This run uses the IHP SG13G2 PDK with a modified .lib file. The gates' delay, capacitance and power values were changed, so the results differ from those of the original IHP SG13G2. The other PDK files (.lef, .gds, wire RC) are unchanged.

[src/rtl/cursor_key_decoder.sv]
// Cursor key decoder: turns select presses on the 3x4 keypad grid into
// calculator key codes, auto-repeats held digit keys, and queues the codes
// in a first-word-fall-through FIFO with a valid/ready handshake.
module cursor_key_decoder #(
  parameter int FIFO_DEPTH = 4,
  parameter int REPEAT_DLY = 25000000,
  parameter int REPEAT_PER = 5000000,
  parameter int CNT_W      = 26
) (
  input  logic                          clk,
  input  logic                          rst_n,
  input  logic [3:0]                    cursor_x,
  input  logic [3:0]                    cursor_y,
  input  logic                          btn_sel,
  input  logic                          key_ready,
  output logic                          key_valid,
  output logic [3:0]                    key_code,
  output logic                          key_is_digit,
  output logic [$clog2(FIFO_DEPTH):0]   fifo_count,
  output logic                          overflow
);

  localparam int PTR_W = $clog2(FIFO_DEPTH);
  localparam logic [CNT_W-1:0] DLY_LAST = CNT_W'(REPEAT_DLY - 1);
  localparam logic [CNT_W-1:0] PER_LAST = CNT_W'(REPEAT_PER - 1);
  localparam logic [PTR_W:0]   FULL_CNT = (PTR_W + 1)'(FIFO_DEPTH);

  typedef enum logic [1:0] {IDLE, HOLD, REPEAT} state_t;

  // Returns {cell_valid, is_digit, code[3:0]} for a grid position.
  function automatic logic [5:0] decode_cell(input logic [3:0] x, input logic [3:0] y);
    logic [5:0] r;
    r = 6'b0;
    if (x <= 4'd2 && y <= 4'd3) begin
      if (y == 4'd3) begin
        case (x)
          4'd0:    r = 6'b10_1010;   // CLR
          4'd1:    r = 6'b11_0000;   // digit 0
          default: r = 6'b10_1011;   // ENT
        endcase
      end else begin
        r = {2'b11, 4'(y * 4'd3 + x + 4'd1)};
      end
    end
    return r;
  endfunction

  logic             btn_sel_d;
  logic             press_pulse;
  state_t           state_q, state_d;
  logic [CNT_W-1:0] cnt_q, cnt_d;
  logic [4:0]       lat_q, lat_d;     // {is_digit, code} latched at press
  logic [5:0]       dec;
  logic             push;
  logic [4:0]       push_ent;

  logic [4:0]       mem [FIFO_DEPTH];
  logic [PTR_W-1:0] wr_ptr, rd_ptr;
  logic [PTR_W:0]   count;
  logic [4:0]       last_ent;
  logic [4:0]       head;
  logic             pop, full, wr_en;

  assign dec         = decode_cell(cursor_x, cursor_y);
  assign press_pulse = ~btn_sel & btn_sel_d;

  // Button history, state, hold counter and latched key.
  always_ff @(posedge clk or negedge rst_n) begin
    if (!rst_n) begin
      btn_sel_d <= 1'b1;
      state_q   <= IDLE;
      cnt_q     <= '0;
      lat_q     <= '0;
    end else begin
      btn_sel_d <= btn_sel;
      state_q   <= state_d;
      cnt_q     <= cnt_d;
      lat_q     <= lat_d;
    end
  end

  // Next-state logic: press latching, hold timing and repeat pushes.
  always_comb begin
    state_d  = state_q;
    cnt_d    = cnt_q;
    lat_d    = lat_q;
    push     = 1'b0;
    push_ent = lat_q;
    case (state_q)
      IDLE: begin
        if (press_pulse) begin
          lat_d    = dec[4:0];
          push_ent = dec[4:0];
          push     = dec[5];
          cnt_d    = '0;
          state_d  = HOLD;
        end
      end
      HOLD: begin
        if (btn_sel) begin
          state_d = IDLE;
        end else begin
          cnt_d = cnt_q + 1'b1;
          // Invalid cells latch is_digit=0, so they never repeat either.
          if (REPEAT_DLY != 0 && lat_q[4] && cnt_q == DLY_LAST) begin
            push    = 1'b1;
            cnt_d   = '0;
            state_d = REPEAT;
          end
        end
      end
      REPEAT: begin
        if (btn_sel) begin
          state_d = IDLE;
        end else begin
          cnt_d = cnt_q + 1'b1;
          if (cnt_q == PER_LAST) begin
            push  = 1'b1;
            cnt_d = '0;
          end
        end
      end
      default: state_d = IDLE;
    endcase
  end

  assign key_valid  = (count != '0);
  assign full       = (count == FULL_CNT);
  assign pop        = key_valid & key_ready;
  assign wr_en      = push & (~full | pop);
  assign fifo_count = count;

  // When empty the outputs hold the most recently popped entry.
  assign head         = key_valid ? mem[rd_ptr] : last_ent;
  assign key_code     = head[3:0];
  assign key_is_digit = head[4];

  // FIFO storage; contents are qualified by count, so no reset is needed.
  always_ff @(posedge clk) begin
    if (wr_en) mem[wr_ptr] <= push_ent;
  end

  // FIFO pointers, occupancy, last popped entry and sticky overflow.
  always_ff @(posedge clk or negedge rst_n) begin
    if (!rst_n) begin
      wr_ptr   <= '0;
      rd_ptr   <= '0;
      count    <= '0;
      last_ent <= '0;
      overflow <= 1'b0;
    end else begin
      if (wr_en) wr_ptr <= wr_ptr + 1'b1;
      if (pop) begin
        rd_ptr   <= rd_ptr + 1'b1;
        last_ent <= mem[rd_ptr];
      end
      if (push && full && !pop) overflow <= 1'b1;
      case ({wr_en, pop})
        2'b10:   count <= count + 1'b1;
        2'b01:   count <= count - 1'b1;
        default: count <= count;
      endcase
    end
  end

endmodule

[config.mk]
export PLATFORM = ihp-sg13g2
export DESIGN_NAME = cursor_key_decoder
export DESIGN_NICKNAME = d
export VERILOG_FILES = /design/src/rtl/cursor_key_decoder.sv
export SDC_FILE = /design/constraint.sdc
export NUM_CORES = 1
export LEC_CHECK = 0
export ABC_AREA = 1
export BUFFER_PORTS_ARGS = -buffer_cell sg13g2_buf_2
export CAP_MARGIN = 20
export CORE_ASPECT_RATIO = 0.9
export CORE_MARGIN = 22
export CORE_UTILIZATION = 55
export CTS_CLUSTER_SIZE = 4
export DETAILED_ROUTE_END_ITERATION = 6
export LIB_FILES = /design/modified/sg13g2_stdcell_typ_1p20V_25C.lib
export PLACE_DENSITY = 0.75
export SLEW_MARGIN = 5
export SYNTH_ARGS = -nofsm -noshare
export SYNTH_HDL_FRONTEND = slang
export SYNTH_SLANG_ARGS = --single-unit
[constraint.sdc]
create_clock -name clk -period 3.8 [get_ports clk]
set_input_delay 0 -clock clk [delete_from_list [all_inputs] [get_ports clk]]
set_output_delay 0 -clock clk [all_outputs]
set_load 0.05 [all_outputs]
[ihp-sg13g2_excerpts/config.mk]
# Excerpt of ihp-sg13g2/config.mk
# The design's config.mk overrides what is set with ?=.
export DONT_USE_CELLS += \
sg13g2_lgcp_1 \
sg13g2_sighold \
sg13g2_slgcp_1 \
sg13g2_dfrbp_2
export IO_PLACER_V ?= Metal2
export IO_PLACER_H ?= Metal3
export CORE_MARGIN ?= 17.5
export PLACE_DENSITY ?= 0.65
export MIN_ROUTING_LAYER    ?= Metal2
export MAX_ROUTING_LAYER    ?= Metal5
[ihp-sg13g2_excerpts/tech.lef]
# Excerpt of ihp-sg13g2/lef/sg13g2_tech.lef
LAYER Metal2
  TYPE ROUTING ;
  DIRECTION VERTICAL ;
  PITCH 0.48 ;
  WIDTH 0.20 ;
END Metal2
LAYER Metal3
  TYPE ROUTING ;
  DIRECTION HORIZONTAL ;
  PITCH 0.42 ;
  WIDTH 0.20 ;
END Metal3
LAYER Metal4
  TYPE ROUTING ;
  DIRECTION VERTICAL ;
  PITCH 0.48 ;
  WIDTH 0.20 ;
END Metal4
LAYER Metal5
  TYPE ROUTING ;
  DIRECTION HORIZONTAL ;
  PITCH 0.42 ;
  WIDTH 0.20 ;
END Metal5
# Excerpt of ihp-sg13g2/lef/sg13g2_stdcell.lef
SITE CoreSite
  CLASS CORE ;
  SIZE 0.48 BY 3.78 ;
END CoreSite
[ihp-sg13g2_excerpts/setRC.tcl]
# Excerpt of ihp-sg13g2/setRC.tcl
# kohm/um and pF/um, for estimates until the routed wires are extracted.
set_layer_rc -layer Metal2 -resistance 2.53519E-03 -capacitance 1.69121E-04
set_layer_rc -layer Metal3 -resistance 1.54329E-03 -capacitance 1.82832E-04
set_layer_rc -layer Metal4 -resistance 6.31424E-04 -capacitance 1.66454E-04
set_layer_rc -layer Metal5 -resistance 6.84051E-04 -capacitance 8.57431E-05
set_wire_rc -signal -resistance 2.07259E-03 -capacitance 1.73072E-04
set_wire_rc -clock -resistance 2.48603E-03 -capacitance 1.44812E-04
[ihp-sg13g2_excerpts/modified/cells.lib]
/* modified .lib (not the original values) */
/* Excerpt of the modified library that the flow read. Cells: for some kinds of gate, the type with
   the most total area after synthesis. Some cells of the worst setup path after layout are
   included. Some of that path's arcs have their delay table, with only the index points near the
   path's slews and loads. Further tables are examples, with their first few index points only.
   Other cells, attributes and tables are omitted. */
/* /design/modified/sg13g2_stdcell_typ_1p20V_25C.lib (modified) */
library (sg13g2_stdcell_typ_1p20V_25C) {
  delay_model : table_lookup;
  capacitive_load_unit (1,pf);
  leakage_power_unit : "1pW";
  time_unit : "1ns";
  voltage_unit : "1V";
  nom_voltage : 1.2;
  power_lut_template (POWER_7x7ds1) {
    variable_1 : input_transition_time;
    variable_2 : total_output_net_capacitance;
  }
  lu_table_template (TIMING_DELAY_7x7ds1) {
    variable_1 : input_net_transition;
    variable_2 : total_output_net_capacitance;
  }
  power_lut_template (passive_POWER_7x1ds1) {
    variable_1 : input_transition_time;
  }
  cell (sg13g2_a21oi_1) {
    area : 9.072;
    cell_leakage_power : 116.767;
    pin (Y) {
      direction : "output";
      function : "!((A1*A2)+B1)";
      timing () {
        related_pin : "A2";
        timing_sense : negative_unate;
        timing_type : combinational;
        cell_rise (TIMING_DELAY_7x7ds1) {
          index_1 ("0.0966, 0.174");
          index_2 ("0.001, 0.0234");
          values ( \
            "0.0606809, 0.160335", \
            "0.0730993, 0.180657" \
          );
        }
      }
    }
    pin (A1) {
      direction : "input";
      capacitance : 0.00265225;
      rise_capacitance : 0.00262761;
      fall_capacitance : 0.00267689;
    }
    pin (A2) {
      direction : "input";
      capacitance : 0.00268355;
      rise_capacitance : 0.00272432;
      fall_capacitance : 0.00264278;
    }
    pin (B1) {
      direction : "input";
      capacitance : 0.0025329;
      rise_capacitance : 0.00259494;
      fall_capacitance : 0.00247086;
    }
  }
  cell (sg13g2_and2_1) {
    area : 9.072;
    cell_leakage_power : 79.8138;
    pin (X) {
      direction : "output";
      function : "(A*B)";
      timing () {
        related_pin : "A";
        timing_sense : positive_unate;
        timing_type : combinational;
        cell_rise (TIMING_DELAY_7x7ds1) {
          index_1 ("0.0186, 0.0966");
          index_2 ("0.001, 0.0234");
          values ( \
            "0.0749162, 0.152643", \
            "0.111291, 0.190117" \
          );
        }
      }
    }
    pin (A) {
      direction : "input";
      capacitance : 0.00246628;
      rise_capacitance : 0.00246804;
      fall_capacitance : 0.00246452;
    }
    pin (B) {
      direction : "input";
      capacitance : 0.00246004;
      rise_capacitance : 0.00251181;
      fall_capacitance : 0.00240826;
    }
  }
  cell (sg13g2_buf_1) {
    area : 7.2576;
    cell_leakage_power : 118.039;
    pin (X) {
      direction : "output";
      function : "A";
      timing () {
        related_pin : "A";
        timing_sense : positive_unate;
        timing_type : combinational;
        cell_fall (TIMING_DELAY_7x7ds1) {
          index_1 ("0.0966, 0.174");
          index_2 ("0.0234, 0.039, 0.0648");
          values ( \
            "0.152086, 0.189481, 0.250942", \
            "0.174906, 0.212419, 0.274043" \
          );
        }
      }
    }
    pin (A) {
      direction : "input";
      capacitance : 0.00199178;
      rise_capacitance : 0.0020176;
      fall_capacitance : 0.00196596;
    }
  }
  cell (sg13g2_dfrbpq_1) {
    area : 48.9888;
    cell_leakage_power : 331.835;
    pin (Q) {
      direction : "output";
      function : "IQ";
      timing () {
        related_pin : "CLK";
        timing_sense : non_unate;
        timing_type : rising_edge;
        cell_fall (TIMING_DELAY_7x7ds1) {
          index_1 ("0.0186, 0.0966, 0.174");
          index_2 ("0.001, 0.0234");
          values ( \
            "0.194399, 0.263489", \
            "0.241786, 0.311035", \
            "0.273643, 0.342855" \
          );
        }
      }
    }
    pin (CLK) {
      direction : "input";
      capacitance : 0.00293586;
      rise_capacitance : 0.00314751;
      fall_capacitance : 0.00268893;
      internal_power () {
        rise_power (passive_POWER_7x1ds1) {
          index_1 ("0.0186, 0.0966, 0.174");
          values ( \
            "0.0125934, 0.012153, 0.0121831" \
          );
        }
      }
    }
    pin (D) {
      direction : "input";
      capacitance : 0.0015048;
      rise_capacitance : 0.0014941;
      fall_capacitance : 0.0015155;
    }
    pin (RESET_B) {
      direction : "input";
      capacitance : 0.00539186;
      rise_capacitance : 0.00540239;
      fall_capacitance : 0.00538308;
    }
    ff (IQ,IQN) {
      clear : "RESET_B'";
      clocked_on : "CLK";
      next_state : "D";
    }
  }
  cell (sg13g2_inv_1) {
    area : 5.4432;
    cell_leakage_power : 63.6332;
    pin (Y) {
      direction : "output";
      function : "!(A)";
      timing () {
        related_pin : "A";
        timing_sense : negative_unate;
        timing_type : combinational;
        cell_rise (TIMING_DELAY_7x7ds1) {
          index_1 ("0.0186, 0.0966");
          index_2 ("0.001, 0.0234");
          values ( \
            "0.024472, 0.101027", \
            "0.0474017, 0.151581" \
          );
        }
      }
    }
    pin (A) {
      direction : "input";
      capacitance : 0.00346961;
      rise_capacitance : 0.00353223;
      fall_capacitance : 0.00340701;
    }
  }
  cell (sg13g2_nand2_1) {
    area : 7.2576;
    cell_leakage_power : 42.2477;
    pin (Y) {
      direction : "output";
      function : "!(A*B)";
      internal_power () {
        related_pin : "B";
        rise_power (POWER_7x7ds1) {
          index_1 ("0.0186, 0.0966, 0.174");
          index_2 ("0.001, 0.0234, 0.039");
          values ( \
            "0.0015537, 0.00167122, 0.00165156", \
            "0.00143219, 0.00156279, 0.00156693", \
            "0.00152486, 0.00151367, 0.00154323" \
          );
        }
      }
    }
    pin (A) {
      direction : "input";
      capacitance : 0.00279935;
      rise_capacitance : 0.00283981;
      fall_capacitance : 0.00275889;
    }
    pin (B) {
      direction : "input";
      capacitance : 0.00288878;
      rise_capacitance : 0.00300315;
      fall_capacitance : 0.00277439;
    }
  }
  cell (sg13g2_nand3_1) {
    area : 9.072;
    pin (Y) {
      direction : "output";
      function : "!(A*B*C)";
      timing () {
        related_pin : "A";
        timing_sense : negative_unate;
        timing_type : combinational;
        cell_fall (TIMING_DELAY_7x7ds1) {
          index_1 ("0.0186, 0.0966");
          index_2 ("0.001, 0.0234, 0.039");
          values ( \
            "0.0434903, 0.178441, 0.270573", \
            "0.0687264, 0.21491, 0.307567" \
          );
        }
      }
    }
    pin (A) {
      direction : "input";
      capacitance : 0.00279338;
      rise_capacitance : 0.00282827;
      fall_capacitance : 0.00275849;
    }
    pin (B) {
      direction : "input";
      capacitance : 0.00291921;
      rise_capacitance : 0.00302146;
      fall_capacitance : 0.00281695;
    }
    pin (C) {
      direction : "input";
      capacitance : 0.00288979;
      rise_capacitance : 0.00300724;
      fall_capacitance : 0.00277235;
    }
  }
  cell (sg13g2_nor2_1) {
    area : 7.2576;
    cell_leakage_power : 48.0956;
    pin (Y) {
      direction : "output";
      function : "!(A+B)";
      timing () {
        related_pin : "B";
        timing_sense : negative_unate;
        timing_type : combinational;
        cell_rise (TIMING_DELAY_7x7ds1) {
          index_1 ("0.0186, 0.0966");
          index_2 ("0.001, 0.0234");
          values ( \
            "0.0333171, 0.157811", \
            "0.0548192, 0.190997" \
          );
        }
        cell_fall (TIMING_DELAY_7x7ds1) {
          index_1 ("0.0186, 0.0966, 0.174");
          index_2 ("0.001, 0.0234, 0.039");
          values ( \
            "0.0206224, 0.0693162, 0.101718", \
            "0.0406047, 0.112594, 0.14776", \
            "0.051271, 0.144908, 0.186297" \
          );
        }
      }
      internal_power () {
        related_pin : "B";
        rise_power (POWER_7x7ds1) {
          index_1 ("0.0186, 0.0966, 0.174");
          index_2 ("0.001, 0.0234, 0.039");
          values ( \
            "0.00135263, 0.00160562, 0.00160714", \
            "0.00130212, 0.00145224, 0.00147375", \
            "0.00139542, 0.00143885, 0.00145038" \
          );
        }
      }
    }
    pin (A) {
      direction : "input";
      capacitance : 0.00380085;
      rise_capacitance : 0.00376523;
      fall_capacitance : 0.00383647;
    }
    pin (B) {
      direction : "input";
      capacitance : 0.00364882;
      rise_capacitance : 0.00374096;
      fall_capacitance : 0.00355668;
    }
  }
  cell (sg13g2_o21ai_1) {
    area : 9.072;
    cell_leakage_power : 107.644;
    pin (Y) {
      direction : "output";
      function : "!((A1+A2)*B1)";
      timing () {
        related_pin : "A2";
        timing_sense : negative_unate;
        timing_type : combinational;
        cell_rise (TIMING_DELAY_7x7ds1) {
          index_1 ("0.174, 0.3294");
          index_2 ("0.001, 0.0234, 0.039");
          values ( \
            "0.0781502, 0.206492, 0.284369", \
            "0.0995947, 0.253074, 0.33554" \
          );
        }
      }
    }
    pin (A1) {
      direction : "input";
      capacitance : 0.00337155;
      rise_capacitance : 0.00346418;
      fall_capacitance : 0.00327892;
    }
    pin (A2) {
      direction : "input";
      capacitance : 0.0033406;
      rise_capacitance : 0.00352754;
      fall_capacitance : 0.00315366;
    }
    pin (B1) {
      direction : "input";
      capacitance : 0.00320963;
      rise_capacitance : 0.00329962;
      fall_capacitance : 0.00311964;
    }
  }
  cell (sg13g2_or2_1) {
    area : 9.072;
    cell_leakage_power : 67.788;
    pin (X) {
      direction : "output";
      function : "(A+B)";
      timing () {
        related_pin : "A";
        timing_sense : positive_unate;
        timing_type : combinational;
        cell_rise (TIMING_DELAY_7x7ds1) {
          index_1 ("0.0186, 0.0966, 0.174");
          index_2 ("0.001, 0.0234, 0.039");
          values ( \
            "0.055803, 0.121118, 0.164116", \
            "0.0925951, 0.158428, 0.201479", \
            "0.116322, 0.183015, 0.226026" \
          );
        }
      }
    }
    pin (A) {
      direction : "input";
      capacitance : 0.00214781;
      rise_capacitance : 0.00213959;
      fall_capacitance : 0.00215603;
    }
    pin (B) {
      direction : "input";
      capacitance : 0.00199849;
      rise_capacitance : 0.0020436;
      fall_capacitance : 0.00195338;
    }
  }
  cell (sg13g2_tiehi) {
    area : 7.2576;
    cell_leakage_power : 59.8081;
    pin (L_HI) {
      direction : "output";
      function : "1";
    }
  }
  cell (sg13g2_xnor2_1) {
    area : 14.5152;
    cell_leakage_power : 111.017;
    pin (Y) {
      direction : "output";
      function : "!(A^B)";
      timing () {
        related_pin : "A";
        timing_sense : non_unate;
        timing_type : combinational;
        cell_rise (TIMING_DELAY_7x7ds1) {
          index_1 ("0.0186, 0.0966");
          index_2 ("0.001, 0.0234");
          values ( \
            "0.0380773, 0.13049", \
            "0.0573565, 0.153008" \
          );
        }
      }
    }
    pin (A) {
      direction : "input";
      capacitance : 0.00522826;
      rise_capacitance : 0.00525913;
      fall_capacitance : 0.0051974;
    }
    pin (B) {
      direction : "input";
      capacitance : 0.00473213;
      rise_capacitance : 0.00475194;
      fall_capacitance : 0.00471232;
    }
  }
}
The following results are with the modified .lib, not the original.
==> Use of the excerpt's cells after synthesis <==
{ "synth_cell_usage": {"columns": ["cell", "n", "total_area_um2"], "rows": [
  ["dfrbpq_1", 67, 3282.2],
  ["nor2_1", 69, 500.8],
  ["nand2_1", 58, 420.9],
  ["a21oi_1", 45, 408.2],
  ["o21ai_1", 40, 362.9],
  ["inv_1", 58, 315.7],
  ["xnor2_1", 11, 159.7],
  ["nand3_1", 12, 108.9],
  ["buf_1", 5, 36.3],
  ["and2_1", 3, 27.2],
  ["or2_1", 1, 9.1],
  ["tiehi", 1, 7.3],
  ["other types (16)", 63, 687.5],
  ["all cells", 433, 6326.7]
]} }

==> Worst setup path after layout, arc by arc <==
Extracted parasitics: loads include the wires, and delays are computed at the effective capacitance, not at the whole load.
{ "layout_launch": {"path_type": "register to register", "launch_clock_arrival_ns": 0.3392} }
{ "layout_path_arcs": {"columns": ["cell", "arc", "edges", "input_wire_delay_ns", "input_transition_ns", "fanout", "load_pF", "arc_delay_ns", "t_out_ns"], "rows": [
  ["dfrbpq_1", "CLK -> Q", "rise -> fall", 0.0000, 0.0338, 4, 0.0171, 0.2533, 0.5926],
  ["nor2_1", "B -> Y", "fall -> rise", 0.0000, 0.0761, 1, 0.0073, 0.0864, 0.6790],
  ["nand2_2", "A -> Y", "rise -> fall", 0.0001, 0.0790, 8, 0.0391, 0.1391, 0.8182],
  ["buf_1", "A -> X", "fall -> fall", 0.0004, 0.1313, 8, 0.0360, 0.1922, 1.0108],
  ["a21oi_1", "A2 -> Y", "fall -> rise", 0.0004, 0.1255, 2, 0.0071, 0.0931, 1.1043],
  ["nand3_1", "B -> Y", "rise -> fall", 0.0000, 0.0659, 6, 0.0358, 0.2805, 1.3849],
  ["nor2_2", "B -> Y", "fall -> rise", 0.0006, 0.3052, 2, 0.0098, 0.1160, 1.5014],
  ["nand2_2", "A -> Y", "rise -> fall", 0.0000, 0.0951, 2, 0.0141, 0.0818, 1.5833],
  ["nor2_2", "B -> Y", "fall -> rise", 0.0001, 0.0628, 3, 0.0145, 0.0829, 1.6664],
  ["nand3_1", "A -> Y", "rise -> fall", 0.0002, 0.0758, 6, 0.0244, 0.2108, 1.8774],
  ["o21ai_1", "A2 -> Y", "fall -> rise", 0.0003, 0.2201, 1, 0.0077, 0.1250, 2.0026],
  ["nor2_1", "B -> Y", "rise -> fall", 0.0001, 0.0969, 1, 0.0052, 0.0542, 2.0569]
]} }
{ "layout_capture": {"arrival_time_ns": 2.0570, "t_required_ns": 3.9979, "setup_slack_ns": 1.9409} }

The following results are with the modified .lib, not the original.
==> out/metrics.sh <==
CELLS_AFTER_SYNTHESIS=433
PLACEMENT_ROWS=26
POWER-PER-CELL-AREA_nW_PER_UM2=319
IO_PINS=22
POST_LAYOUT_NET_COUNT=516
FINALSETUPTNS_PS=0
CP_DATA_REQUIRED_TIME_PS=4000
DETAILED_PLACE.AREA_UM2=6720
CLK-INSERTION-DELAY-LATE_PS=340
DRIVE_ABOVE_1_SHARE_PCT=12.6
DRC=0
AVGROUTEDWIREPERCELL_UM=20.1
DRT-PASS1-ITER-COUNT=4
MAXCAPVIOLCOUNT=0
WORST_HOLD_PATH_TYPE='primary input to flip-flop'
CTSHTREEMAXLEVEL=4
VIA_PER_INST=5.71
AREA_TAKEN_BY_MULTI_INPUT_LOGIC_GATES_UM2=2650
FINAL-MAX-SLEW-VIOLATION-COUNT=0
GLOBAL_ROUTE.USAGE.TOTAL_PCT=6.46
DR_TOTAL_VIAS=2942
DRV_FANOUT=1
POST_SYNTH.CELL_AREA_AVG_UM2=14.6
CHIPHEIGHT_UM=146
WORSTPATHMAXFANOUT=8
CLOCK_TREE.ROOT_CELL='buf_4'
POWER_LEAKAGE_uW=0.260
ANTENNADIODECOUNT=0
YOSYS.CELL_TYPES.COUNT=28
TIMING.FINAL.HOLD_VIOLATIONS=0
POST-ROUTE-PERIOD-UTIL_PCT=48.9
GRT-OVFL-TOTAL=0
DRT-TOTAL-WL_UM=10400
GRT_MAX_DEGREE=17
GPL.FINAL_WEIGHTED_CONGESTION=0.500
SYNTHESIS.AREA_UM2=6330
SYNTH_SEQ_CELLS=67
ARR_TIME_CRIT_PATH_PS=2060
AREA.GROWTH.SYNTH_TO_FINAL_PCT=16.1
TRITONCTS='done'
IO_BUFFER_COUNT=21
CTS_MADE_BUFFERS=17
FINAL_AREA_UM2=7350
SYNTH-WARNING-COUNT=1
FINAL.SETUP_SKEW_PS=6.17
PLACE.DETAILED.HPWL_UM=7970
RSZ0062_AT_GRT='no'
MOST_COMMON_LIBRARY_CELL_IN_THE_LAYOUT_IGNORING_FILL_AND_TAPS='nor2_1'
WORST_SLEW_PIN_SLEW_PS=413
DIE_WIDTH_UM=157
FIRST_ITER_VIOLATIONS=154
CTS.SINK_COUNT=67
TAPCELLCOUNT=0
TIMING.FMAX_MHz=538
SETUP_VIOLATIONS=0
FP.COREAREA_UM2=11100
CRIT_PATH_END_KIND='flip-flop'
DIE_AREA_UM2=22900
FINAL_CELL_MIX='nor2_1 (69), dfrbpq_1 (67), inv_1 (58), nand2_1 (58), a21oi_1 (45)'
PATH_CLASS='flip-flop to flip-flop'
WIRE_LENGTH_OF_THE_FIRST_GLOBAL_ROUTING_PASS_UM=16700
NUM-FILL-CELLS=552
MAX_SLEW_MARGIN_PCT=83.5
INITIAL_UTILIZATION_PCT=57.1
VIOLATIONS_IN_THE_FINAL_REPORTS='fanout limit'
FIRST_GLOBAL_VIAS=2975
ANTENNA_FOUND_INITIAL=0
ANT_NETS=0
VDD.IR_DROP.WORST_V=0.00359
YS_SEQ_AREA_SHARE_PCT=51.9
CRIT_PATH_START_KIND='flip-flop'
CLKSLEWWORSTSETUPHOLDPATHS_PS=40
SEQUENTIAL_CELL_AREA_UM2=3280
LAYOUT_MIN_CYCLE_TIME_PS=1860
OUTCOME='finished, violations left'
CTS-ROOT-TO-SINK-BUFFERS=2
-- cell families (layout without fill, tap and decap cells) --
group / count (synthesis) / count (layout) / synth area share [%]
compound gates: 94 / 94 / 14.0
xor+xnor: 17 / 17 / 3.90
buf+inv: 66 / 129 / 6.14
flops: 67 / 67 / 51.9
other cells: 1 / 20 / 0.115
simple gates: 188 / 188 / 24.0
-- cells in the mapped netlist, drive strengths merged --
cell type   n  area (um^2)
xor2        6         87.1
buf         7         54.4
a221oi      2         29.0
inv        59          334
dfrbpq     67         3280
nand2b      3         27.2
nand4       4         43.5
tiehi       1         7.26
a21oi      46          423
nor4        2         21.8
a21o        3         38.1
and2        3         27.2
nand2      63          475
nor2       75          566
o21ai      40          363
and3        1         12.7
a22oi       3         32.5
nor3       17          161
or2         1         9.07
nand3      12          109
nor2b       7         63.5
xnor2      11          160
-- critical path, cell delays in order, from the launching register on --
cell and delay (ps):
dfrbpq_1 250, nor2_1 90, nand2_2 140, buf_1 190, a21oi_1 90, nand3_1 280, nor2_2 120, nand2_2 80
nor2_2 80, nand3_1 210, o21ai_1 120, nor2_1 50
-- sequential cells by signal (all words and copies together), names as in the netlist --
name and count:
last_ent 5, rd_ptr 2, overflow 1, state_q 2, btn_sel_d 1, fifo_count 3, cnt_q 26, wr_ptr 2
lat_q 5, mem 20
-- final timing paths --
| check | depth (start not counted) | from | to | slack [ps] |
|---|---|---|---|---|
| setup reg to reg | 11 | state_q[1] | cnt_q[21] | 1940 |
| hold reg to reg | 1 | overflow | overflow | 320 |
| hold / removal | 4 | cursor_x[2] | mem[1][0] | 6 |
| setup / recovery | 11 | state_q[1] | cnt_q[21] | 1940 |
| max in group asynchronous | 4 | rst_n | rd_ptr[1] | 2840 |
| min in group asynchronous | 2 | rst_n | cnt_q[23] | 330 |
-- where the power goes --
group	switching [uW]	internal (uW)
clock	205	421
combinational	295	127
sequential	47.3	1250
-- metrics by stage --
step           worst slack, ps  hold WS, ps  utilization (%)  total power (uW)  std cells
2_1_floorplan             2400         74.5                -              1610        452
3_3_place_gp              1970          199             60.6              1720        482
3_5_place_dp              1940          198             60.6              1730        482
4_1_cts                   1930        0.428             66.3              2360        515
5_1_grt                   1730         10.4             66.3              2430        515
6_report                  1940         5.60             66.3              2340        515
-- metal layers --
layer / routed length, um / global-route usage [%] / vias to the layer above / share of wire (%)
Metal4: 341 / 0.0596 / 4 / 3.3
Metal2: 5270 / 15.6 / 1274 / 51
Metal1: - / - / 1590 / -
Metal5: 22 / 0 / - / 0.21
Metal3: 4720 / 10.7 / 74 / 46
-- cell type report --
class	count	share of cell area (%)
Tie cell	20	1.98
Sequential cell	67	44.7
Inverter	59	4.54
Clock buffer	30	7.90
Timing Repair Buffer	40	4.84
Multi-Input combinational cell	299	36.1
-- repair_timing --
item,CTS,global route
setup buffers,0,0
endpoints found under the hold margin,16,0
gates resized for setup,0,0
hold buffers,3,0
endpoints found under the setup margin,0,0
No activity file was read; power rests on OpenSTA's default activity.
